**src/rtl/eneadim_soc.sv**
```systemverilog
// eneadim_soc: processor-less SoC tile driven by an external register bus.
// Ports:
//   clk, rst_n  clock and async active-low reset
//   ena         slot enable, ignored
//   ui_in       [3:0] addr, [4] we, [5] re
//   uio_in      write data
//   uio_out     registered read data
//   uio_oe      0xFF while read data is driven
//   uo_out      peripheral view selected by CTRL[4:3]
module eneadim_soc #(
  parameter logic [7:0] ID_VALUE = 8'hE5
) (
  input  logic       clk,
  input  logic       rst_n,
  input  logic       ena,
  input  logic [7:0] ui_in,
  input  logic [7:0] uio_in,
  output logic [7:0] uio_out,
  output logic [7:0] uio_oe,
  output logic [7:0] uo_out
);

  logic [3:0]  w_addr;
  logic        w_we;
  logic        w_re;
  logic [15:0] w_wr;
  logic        w_unused;

  logic [7:0] r_gpio;
  logic [4:0] r_ctrl;
  logic [7:0] r_tload;
  logic [7:0] r_tcnt;
  logic [7:0] r_presc;
  logic [7:0] r_duty;
  logic       r_mf;
  logic [7:0] r_scratch;
  logic [7:0] r_pre;
  logic [7:0] r_pwm_cnt;
  logic [7:0] r_uio_out;
  logic [7:0] r_uio_oe;
  logic [7:0] r_uo_out;

  logic       w_ten;
  logic       w_pen;
  logic       w_arl;
  logic [1:0] w_osel;
  logic       w_tick;
  logic       w_match;
  logic       w_mf_set;
  logic       w_mf_clr;
  logic       w_pwm;
  logic [7:0] w_rdata;
  logic [7:0] w_view;

  assign w_addr   = ui_in[3:0];
  assign w_we     = ui_in[4];
  assign w_re     = ui_in[5];
  assign w_unused = &{1'b0, ena, ui_in[7:6]};
  assign w_wr     = w_we ? (16'h0001 << w_addr) : 16'h0000;

  assign w_ten  = r_ctrl[0];
  assign w_pen  = r_ctrl[1];
  assign w_arl  = r_ctrl[2];
  assign w_osel = r_ctrl[4:3];

  assign w_tick   = w_ten && (r_pre == r_presc);
  assign w_match  = (r_tcnt == r_tload);
  assign w_mf_set = w_tick && w_match;
  assign w_mf_clr = w_wr[6] && uio_in[0];
  assign w_pwm    = w_pen && (r_pwm_cnt < r_duty);

  always_comb begin
    w_rdata = 8'h00;
    case (w_addr)
      4'h0:    w_rdata = r_gpio;
      4'h1:    w_rdata = {3'b000, r_ctrl};
      4'h2:    w_rdata = r_tload;
      4'h3:    w_rdata = r_tcnt;
      4'h4:    w_rdata = r_presc;
      4'h5:    w_rdata = r_duty;
      4'h6:    w_rdata = {7'b0, r_mf};
      4'h7:    w_rdata = r_scratch;
      4'h8:    w_rdata = ID_VALUE;
      default: w_rdata = 8'h00;
    endcase
  end

  always_comb begin
    w_view = r_gpio;
    case (w_osel)
      2'd0:    w_view = r_gpio;
      2'd1:    w_view = r_tcnt;
      2'd2:    w_view = {r_gpio[7:2], r_mf, w_pwm};
      default: w_view = ID_VALUE;
    endcase
  end

  always_ff @(posedge clk or negedge rst_n) begin
    if (!rst_n) begin
      r_gpio    <= 8'h00;
      r_ctrl    <= 5'h00;
      r_tload   <= 8'h00;
      r_presc   <= 8'h00;
      r_duty    <= 8'h00;
      r_scratch <= 8'h00;
      r_mf      <= 1'b0;
    end else begin
      if (w_wr[0]) r_gpio    <= uio_in;
      if (w_wr[1]) r_ctrl    <= uio_in[4:0];
      if (w_wr[2]) r_tload   <= uio_in;
      if (w_wr[4]) r_presc   <= uio_in;
      if (w_wr[5]) r_duty    <= uio_in;
      if (w_wr[7]) r_scratch <= uio_in;
      // a match in the same cycle as a clear wins
      r_mf <= w_mf_set | (r_mf & ~w_mf_clr);
    end
  end

  always_ff @(posedge clk or negedge rst_n) begin
    if (!rst_n) begin
      r_pre  <= 8'h00;
      r_tcnt <= 8'h00;
    end else begin
      if (!w_ten || w_tick) r_pre <= 8'h00;
      else                  r_pre <= r_pre + 8'd1;
      if (w_tick) begin
        // on match without reload the counter parks at TLOAD
        if (w_match) r_tcnt <= w_arl ? 8'h00 : r_tload;
        else         r_tcnt <= r_tcnt + 8'd1;
      end
    end
  end

  always_ff @(posedge clk or negedge rst_n) begin
    if (!rst_n) begin
      r_pwm_cnt <= 8'h00;
    end else begin
      if (w_pen) r_pwm_cnt <= r_pwm_cnt + 8'd1;
      else       r_pwm_cnt <= 8'h00;
    end
  end

  always_ff @(posedge clk or negedge rst_n) begin
    if (!rst_n) begin
      r_uio_out <= 8'h00;
      r_uio_oe  <= 8'h00;
      r_uo_out  <= 8'h00;
    end else begin
      if (w_re) r_uio_out <= w_rdata;
      r_uio_oe <= w_re ? 8'hFF : 8'h00;
      r_uo_out <= w_view;
    end
  end

  assign uio_out = r_uio_out;
  assign uio_oe  = r_uio_oe;
  assign uo_out  = r_uo_out;

endmodule

```
**config.mk**
```make
export PLATFORM = asap7
export DESIGN_NAME = eneadim_soc
export DESIGN_NICKNAME = d
export VERILOG_FILES = /design/src/rtl/eneadim_soc.sv
export SDC_FILE = /design/constraint.sdc
export NUM_CORES = 1
export LEC_CHECK = 0
export ABC_AREA = 1
export BUFFER_PORTS_ARGS = -buffer_cell BUFx2_ASAP7_75t_R
export CORE_MARGIN = 1.2
export CORE_UTILIZATION = 47
export CORNER = BC
export CTS_BUF_LIST = BUFx8_ASAP7_75t_R
export DETAILED_ROUTE_END_ITERATION = 12
export GPL_ROUTABILITY_DRIVEN = 0
export HOLD_SLACK_MARGIN = 10.0
export PLACE_DENSITY_LB_ADDON = 0.2
export SYNTH_ARGS = -nofsm -noshare
export SYNTH_HDL_FRONTEND = slang
export SYNTH_SLANG_ARGS = --single-unit
```
**constraint.sdc**
```tcl
# times in ps, capacitances in fF
create_clock -name clk -period 200 [get_ports clk]
set_input_delay 10 -clock clk [delete_from_list [all_inputs] [get_ports clk]]
set_output_delay 10 -clock clk [all_outputs]
set_load 5 [all_outputs]
```
**asap7_excerpts/config.mk**
```make
# From asap7/config.mk (excerpt)
# A value set with ?= is a default, which the design's own settings replace.
export DONT_USE_CELLS          = *x1p*_ASAP7* *xp*_ASAP7*
export DONT_USE_CELLS          += SDF* ICG*
export MIN_ROUTING_LAYER       ?= M2
export MIN_CLK_ROUTING_LAYER   ?= M4
export MAX_ROUTING_LAYER       ?= M7
```
**asap7_excerpts/tech.lef**
```lef
# From asap7/lef/asap7_tech_1x_201209.lef (excerpt)
LAYER M1
  TYPE ROUTING ;
  DIRECTION VERTICAL ;
  PITCH 0.036 ;
  WIDTH 0.018 ;
END M1
LAYER M2
  TYPE ROUTING ;
  DIRECTION HORIZONTAL ;
  WIDTH 0.018 ;
  PITCH 0.045 0.036 ;
END M2
LAYER M3
  TYPE ROUTING ;
  DIRECTION VERTICAL ;
  PITCH 0.036 ;
  WIDTH 0.018 ;
END M3
LAYER M4
  TYPE ROUTING ;
  DIRECTION HORIZONTAL ;
  PITCH 0.048 ;
  WIDTH 0.024 ;
END M4
LAYER M5
  TYPE ROUTING ;
  DIRECTION VERTICAL ;
  PITCH 0.048 ;
  WIDTH 0.024 ;
END M5
LAYER M6
  TYPE ROUTING ;
  DIRECTION HORIZONTAL ;
  PITCH 0.064 ;
  WIDTH 0.032 ;
END M6
LAYER M7
  TYPE ROUTING ;
  DIRECTION VERTICAL ;
  PITCH 0.064 ;
  WIDTH 0.032 ;
  TYPE ROUTING ;
  DIRECTION VERTICAL ;
END M7
# From asap7/lef/asap7sc7p5t_28_R_1x_220121a.lef (excerpt)
SITE asap7sc7p5t
  CLASS CORE ;
  SIZE 0.054 BY 0.270 ;
END asap7sc7p5t
```
**asap7_excerpts/setRC.tcl**
```tcl
# From asap7/setRC.tcl (excerpt)
# kohm/um and fF/um, for estimates until the routed wires are extracted.
set_layer_rc -layer M2 -resistance 4.62311E-02 -capacitance 1.84542E-01
set_layer_rc -layer M3 -resistance 3.63251E-02 -capacitance 1.53955E-01
set_layer_rc -layer M4 -resistance 2.03083E-02 -capacitance 1.89434E-01
set_layer_rc -layer M5 -resistance 1.93005E-02 -capacitance 1.71593E-01
set_layer_rc -layer M6 -resistance 1.18619E-02 -capacitance 1.76146E-01
set_layer_rc -layer M7 -resistance 1.25311E-02 -capacitance 1.47030E-01
set_wire_rc -signal -resistance 3.23151E-02 -capacitance 1.73323E-01
set_wire_rc -clock -resistance 5.13971E-02 -capacitance 1.44549E-01
```
**asap7_excerpts/cells.lib**
```liberty
/* Excerpt of the cell library that the flow read, with its values unchanged. It holds, for a
   selection of cell families, the type with the most total area after synthesis. Some cells of the
   worst setup path after layout are included. Delay tables are given for some arcs of that path,
   cut to the rows and columns near its slews and loads. Where several tables fit an arc's edges,
   the slowest sets its delay; tables that set no delay on this path are left out. Further tables
   are examples, with their first few index points only. All files have the units and conditions of
   the first. Other cells, attributes and tables are omitted. */
/* asap7/lib/NLDM/asap7sc7p5t_AO_RVT_FF_nldm_211120.lib.gz */
library (asap7sc7p5t_AO_RVT_FF_nldm_211120) {
  delay_model : table_lookup;
  capacitive_load_unit (1,ff);
  leakage_power_unit : "1pW";
  time_unit : "1ps";
  voltage_unit : "1V";
  nom_temperature : 0;
  nom_voltage : 0.77;
  operating_conditions (PVT_0P77V_0C) {
    process : 1;
    temperature : 0;
    voltage : 0.77;
  }
  cell (AO21x1_ASAP7_75t_R) {
    area : 0.08748;
    leakage_power () {
      value : 82.0151;
    }
    pin (Y) {
      direction : output;
      function : "(A1 * A2) + (B)";
      max_capacitance : 46.08;
    }
    pin (A1) {
      direction : input;
      capacitance : 0.620008;
    }
    pin (A2) {
      direction : input;
      capacitance : 0.634173;
    }
    pin (B) {
      direction : input;
      capacitance : 0.634463;
    }
  }
}
/* asap7/lib/NLDM/asap7sc7p5t_INVBUF_RVT_FF_nldm_220122.lib.gz */
library (asap7sc7p5t_INVBUF_RVT_FF_nldm_211120) {
  lu_table_template (delay_template_7x7_x1) {
    variable_1 : input_net_transition;
    variable_2 : total_output_net_capacitance;
  }
  cell (INVx1_ASAP7_75t_R) {
    area : 0.04374;
    leakage_power () {
      value : 32.6162;
    }
    pin (Y) {
      direction : output;
      function : "!A";
      max_capacitance : 46.08;
    }
    pin (A) {
      direction : input;
      capacitance : 0.683716;
    }
  }
  cell (INVx5_ASAP7_75t_R) {
    area : 0.10206;
    pin (Y) {
      direction : output;
      function : "!A";
      max_capacitance : 184.32;
      timing () {
        related_pin : "A";
        timing_sense : negative_unate;
        timing_type : combinational;
        cell_rise (delay_template_7x7_x1) {
          index_1 ("20, 40, 80");
          index_2 ("11.52, 23.04, 46.08");
          values ( \
            "14.3689, 20.7439, 32.9083", \
            "19.1328, 27.262, 40.0194", \
            "25.7223, 36.6503, 53.0296" \
          );
        }
      }
    }
    pin (A) {
      direction : input;
      capacitance : 3.22842;
    }
  }
}
/* asap7/lib/NLDM/asap7sc7p5t_OA_RVT_FF_nldm_211120.lib.gz */
library (asap7sc7p5t_OA_RVT_FF_nldm_211120) {
  lu_table_template (delay_template_7x7_x1) {
    variable_1 : input_net_transition;
    variable_2 : total_output_net_capacitance;
  }
  cell (OAI21x1_ASAP7_75t_R) {
    area : 0.11664;
    pin (Y) {
      direction : output;
      function : "(!A1 * !A2) + (!B)";
      max_capacitance : 46.08;
      timing () {
        related_pin : "B";
        timing_sense : negative_unate;
        timing_type : combinational;
        when : "(!A1 * A2)";
        cell_fall (delay_template_7x7_x1) {
          index_1 ("20, 40");
          index_2 ("1.44, 2.88, 5.76");
          values ( \
            "11.7389, 15.2334, 21.1872", \
            "14.8063, 19.3571, 26.8192" \
          );
        }
      }
    }
    pin (A1) {
      direction : input;
      capacitance : 1.23921;
    }
    pin (A2) {
      direction : input;
      capacitance : 1.07892;
    }
    pin (B) {
      direction : input;
      capacitance : 1.37889;
    }
  }
}
/* asap7/lib/NLDM/asap7sc7p5t_SIMPLE_RVT_FF_nldm_211120.lib.gz */
library (asap7sc7p5t_SIMPLE_RVT_FF_nldm_250407) {
  lu_table_template (delay_template_7x7) {
    variable_1 : input_net_transition;
    variable_2 : total_output_net_capacitance;
  }
  power_lut_template (power_template_7x7) {
    variable_1 : input_transition_time;
    variable_2 : total_output_net_capacitance;
  }
  cell (NAND2x1_ASAP7_75t_R) {
    area : 0.08748;
    cell_leakage_power : 73.0228;
    leakage_power () {
      value : 73.0228;
    }
    pin (Y) {
      direction : output;
      function : "(!A) + (!B)";
      max_capacitance : 46.08;
      timing () {
        related_pin : "B";
        timing_sense : negative_unate;
        timing_type : combinational;
        cell_fall (delay_template_7x7) {
          index_1 ("5, 10, 20");
          index_2 ("0.72, 1.44, 2.88");
          values ( \
            "5.07962, 6.60964, 9.56679", \
            "6.2146, 8.04685, 11.0664", \
            "7.52647, 9.95867, 13.8238" \
          );
        }
      }
    }
    pin (A) {
      direction : input;
      capacitance : 1.07898;
    }
    pin (B) {
      direction : input;
      capacitance : 1.08055;
    }
  }
  cell (NOR2x1_ASAP7_75t_R) {
    area : 0.08748;
    cell_leakage_power : 45.8729;
    leakage_power () {
      value : 45.8729;
    }
    pin (Y) {
      direction : output;
      function : "(!A * !B)";
      max_capacitance : 46.08;
      internal_power () {
        related_pin : "B";
        rise_power (power_template_7x7) {
          index_1 ("5, 10");
          index_2 ("0.72, 1.44");
          values ( \
            "0.582777, 0.596245", \
            "0.567803, 0.578972" \
          );
        }
      }
    }
    pin (A) {
      direction : input;
      capacitance : 1.08944;
    }
    pin (B) {
      direction : input;
      capacitance : 1.10419;
    }
  }
}
/* asap7/lib/NLDM/asap7sc7p5t_SEQ_RVT_FF_nldm_220123.lib */
library (asap7sc7p5t_SEQ_RVT_FF_nldm_220123) {
  lu_table_template (delay_template_7x7) {
    variable_1 : input_net_transition;
    variable_2 : total_output_net_capacitance;
  }
  power_lut_template (passive_power_template_7x1) {
    variable_1 : input_transition_time;
  }
  cell (DFFASRHQNx1_ASAP7_75t_R) {
    area : 0.37908;
    leakage_power () {
      value : 190.671;
    }
    pin (QN) {
      direction : output;
      function : "IQN";
      max_capacitance : 46.08;
      timing () {
        related_pin : "CLK";
        timing_sense : non_unate;
        timing_type : rising_edge;
        cell_rise (delay_template_7x7) {
          index_1 ("5, 10, 20");
          index_2 ("2.88, 5.76, 11.52");
          values ( \
            "46.3054, 55.9834, 72.4464", \
            "47.8334, 57.5094, 74.0094", \
            "50.5411, 60.2201, 76.7139" \
          );
        }
      }
    }
    pin (CLK) {
      direction : input;
      capacitance : 0.503152;
      internal_power () {
        when : "(!D * !RESETN * !SETN * !QN)";
        rise_power (passive_power_template_7x1) {
          index_1 ("5, 10");
          values ( \
            "0.3345, 0.32966" \
          );
        }
      }
    }
    pin (D) {
      direction : input;
      capacitance : 0.623429;
    }
    pin (RESETN) {
      direction : input;
      capacitance : 0.802909;
    }
    pin (SETN) {
      direction : input;
      capacitance : 1.16446;
    }
    ff (IQN,IQNN) {
      clear : "!SETN";
      clocked_on : "CLK";
      next_state : "!D";
      preset : "!RESETN";
    }
  }
}
```
# Cells and area after synthesis, for the excerpt's cell types
# synth_cells_by_type
cell	n	area_um2
DFFASRHQNx1	87	32.980
NOR2x1	94	8.223
AO21x1	52	4.549
NAND2x1	52	4.549
INVx1	91	3.980
OAI21x1	15	1.750
INVx5	1	0.102
other types (30)	172	21.593
all cells	564	77.726

# Slew, load and delay along the final worst setup path
# Extracted parasitics: loads include the wires, and delays are computed at the effective capacitance, not at the whole load.
# layout_launch
path_kind	reg-to-reg
launch_clk_at_ps	40.9
# layout_arcs
cell	pins	edge_in_out	wire_delay_in_ps	in_slew_ps	fanout	load_fF	cell_delay_ps
DFFASRHQNx1	CLK -> QN	rise -> rise	0.0	12.6	3	3.49	50.4
XNOR2x2	B -> Y	rise -> rise	0.4	31.7	1	1.13	26.0
NAND2x1	B -> Y	rise -> fall	0.1	8.3	1	1.29	7.2
NOR2x1	A -> Y	fall -> rise	0.2	9.2	2	4.33	17.0
NAND3x2	B -> Y	rise -> fall	0.7	29.5	10	15.53	22.9
INVx5	A -> Y	fall -> rise	6.8	51.6	8	12.09	21.0
OAI21x1	B -> Y	rise -> fall	1.8	28.2	1	2.29	15.3
NAND2x2	B -> Y	fall -> rise	0.2	19.1	1	0.69	8.5
# layout_path_end
arrival_time_ps	219.3
required_time_ps	226.9
path_slack_ps	7.7

==> run_results.csv <==
group,metric,value,unit
status,outcome,"finished clean",
drt,vias,5259,
cells_and_area,post_layout_nonfiller_instances,811,
synthesis,synth_cells,564,
power_and_ir_drop,power.density,23300,mW/mm²
drt,route.top_layer_used,"M5",
grt,grt_pass1_wl,2480,µm
clock_network,clk_latency,42,ps
grt,grt.total_usage,0.0854,
synthesis,synth.area.top_cells,"DFFASRHQNx1_ASAP7_75t_R, NOR2x1_ASAP7_75t_R, AO21x1_ASAP7_75t_R",
cells_and_area,multi_input_area,38.2,µm²
setup_path,crit_path_max_fanout,10,
synthesis,yosys.area.top_type,"DFFASRHQNx1_ASAP7_75t_R",
clock_network,path_clk_slew,13,ps
timing,slew_headroom,0.538,
power_and_ir_drop,irDropWorstVdd,5.50,mV
clock_network,tritoncts_clock_tree,"done",
die,dieArea,233,µm²
synthesis,synth_cell_type_count,37,
placed_design,place.detailed.hpwl,1180,µm
setup_path,cp.arrival,219,ps
drt,final_antenna_net_count,0,
drt,m3RoutedLength,770,µm
power_and_ir_drop,leakage,0.0425,µW
setup_path,cp.required,227,ps
cells_and_area,post_route_cells_drive_above_1_share,0.227,
clock_network,cts.path.max_buffers,2,
setup_path,critical_path_class,"reg2reg",
timing,grt_setup_unrepaired,"no",
synthesis,synth.top_cell.area_share,0.424,
placed_design,dp_cells,782,
die,std_cell_rows,47,
die,top_level_ports,43,
die,floorplan.initialDensity,0.479,
run,cap_viol_max_count,0,
synthesis,synth.yosys.warnings,1,
timing,post-route-min-period,192,ps
synthesis,yosys_most_used_dff,"DFFASRHQNx1_ASAP7_75t_R",
cells_and_area,area_delta_synth_final,15.4,%
cells_and_area,sequential_cell_area,33.0,µm²
synthesis,mappedNetlistArea,77.7,µm²
drt,first_iter_violations,98,
cells_and_area,layout_common_cells,"INVx1_ASAP7_75t_R, NOR2x1_ASAP7_75t_R, DFFASRHQNx1_ASAP7_75t_R, TIEHIx1_ASAP7_75t_R",
clock_network,post-cts-setup-buffers,0,
drt,route.layer.m2.wl,604,µm
clock_network,cts-resized-gates,0,
drt,drt_first_pass_iters,3,
clock_network,root_buffer,"BUFx8_ASAP7_75t_R",
synthesis,syn_area_per_cell,0.138,µm²
timing,setup-violations-final,0,
drt,post_drt_via_cell_ratio,6.48,
synthesis,postSynthRegisterBits,87,
clock_network,cts_htree_levels,3,
setup_path,worst_setup_path_start_kind,"flop",
timing,skew,2.50,ps
clock_network,cts_made_buffers,9,
clock_network,tritoncts_num_sinks,87,
worst_hold_path,hold_path_class,"in2reg",
timing,fin_crit_sh,0.962,
die,floorplan.die.height,15.3,µm
drt,detailroute.wirelength.m4,151,µm
cells_and_area,final_core_utilization,0.552,
timing,tns,0,ps
grt,grt_total_ovfl,0,
setup_path,worstSetupEndpointType,"flop",
timing,worst-slew-pin-transition,148,ps
synthesis,async_reset_ff_frac,1.00,
timing,slew_violations,0,
placed_design,portBuffers,39,
drt,wl_per_cell,1.92,µm
die,core_area,162,µm²
drt,route.detailed.drc,0,
grt,grt_start_max_net_pins,88,
synthesis,yosysSeqAreaShare,0.424,
grt,grt_pass1_vias,4879,
timing,max_clock_freq,5200,MHz
cells_and_area,antenna_cells,0,
cells_and_area,fillers,923,
cells_and_area,finish.net_count,731,
die,die_w,15.3,µm
timing,final_hold_viol_count,0,
drt,route.final.wire_length,1560,µm
## critical path, stage by stage, from the launching register on
cell	delay, ps
DFFASRHQNx1_ASAP7_75t_R	50
XNOR2x2_ASAP7_75t_R	26
NAND2x1_ASAP7_75t_R	7
NOR2x1_ASAP7_75t_R	17
NAND3x2_ASAP7_75t_R	23
INVx5_ASAP7_75t_R	21
OAI21x1_ASAP7_75t_R	15
NAND2x2_ASAP7_75t_R	9
## kinds of logic (layout without fill, tap and decap cells)
logic type	after synthesis	after routing	share of synthesized area
other	1	87	0.000563
and+or+nand+nor	215	215	0.271
buffers and inverters	116	183	0.0837
xor gates and xnor gates	26	26	0.0536
AOI/OAI and AO/OA	118	118	0.165
DFF	87	87	0.424
adders and majority gates	1	1	0.00169
## path summary, 6_finish.rpt
check / start / end / slack (ps) / cells past startpoint
worst max-delay path: r_pre[4]$_DFF_PN0_ / r_tcnt[7]$_DFFE_PN0P_ / 8 / 7
worst min-delay path: ui_in[2] / uio_out[0]$_DFFE_PN0P_ / 12 / 5
worst max register to register: r_pre[4]$_DFF_PN0_ / r_tcnt[7]$_DFFE_PN0P_ / 8 / 7
worst min register to register: r_gpio[7]$_DFFE_PN0P_ / uo_out[7]$_DFF_PN0_ / 41 / 1
max in group asynchronous: rst_n / r_tcnt[2]$_DFFE_PN0P_ / 134 / 5
min in group asynchronous: rst_n / r_pre[3]$_DFF_PN0_ / 18 / 5
## sequential cells by signal, summed over array words and instances, names as in the netlist, 5 cells and up
register   count
r_duty         8
r_tcnt         8
r_scratch      8
r_gpio         8
uo_out         8
r_tload        8
r_pwm_cnt      8
r_pre          8
r_presc        8
r_ctrl         5
uio_out        8
## final cells by class
cell class | instances | area share
clock buffers | 10 | 0.0195
multi-input cells | 360 | 0.426
flip-flops and latches | 87 | 0.368
clock inverters | 6 | 0.00390
tie cells | 87 | 0.0424
repair buffers | 72 | 0.0624
well taps | 94 | 0.0305
inverters | 95 | 0.0479
## through the flow
stage	power, µW	worst slack [ps]	instance area, µm²	hold WS (ps)
2_1_floorplan	1460	15.7	81.5	-6.90
3_3_place_gp	1620	14.0	86.7	27.9
3_5_place_dp	1620	11.7	86.7	28.1
4_1_cts	2100	8.94	89.7	10.4
5_1_grt	2160	0.0872	89.7	11.2
6_report	2090	7.66	89.7	12.4
## where the power goes
part	switching (µW)	total, µW	internal, µW
Clock	232	468	236
Combinational	493	854	361
Sequential	90.4	767	676
## routing by layer
| layer | vias to the layer above | track usage |
|---|---|---|
| M1 | 1980 | - |
| M2 | 3001 | 0.203 |
| M3 | 254 | 0.169 |
| M4 | 24 | 0.0200 |
| M5 | 0 | 0.0248 |
| M6 | 0 | 0 |
| M7 | - | 0 |
## cell usage after synthesis, types with 7 or more instances
cell type	count
DFFASRHQNx1_ASAP7_75t_R	87
BUFx2_ASAP7_75t_R	9
NOR2x1_ASAP7_75t_R	94
INVx1_ASAP7_75t_R	91
AO21x1_ASAP7_75t_R	52
NAND2x1_ASAP7_75t_R	52
OA21x2_ASAP7_75t_R	12
OAI21x1_ASAP7_75t_R	15
AOI21x1_ASAP7_75t_R	17
AND4x1_ASAP7_75t_R	7
XNOR2x2_ASAP7_75t_R	21
AND2x2_ASAP7_75t_R	8
NAND2x2_ASAP7_75t_R	15
AND3x1_ASAP7_75t_R	21
## timing repair
item,in CTS,in global routing
endpoints found under the hold margin,99,3
hold buffers,12,1
setup endpoints to repair,0,0
Power figures use the tool's default switching activity.
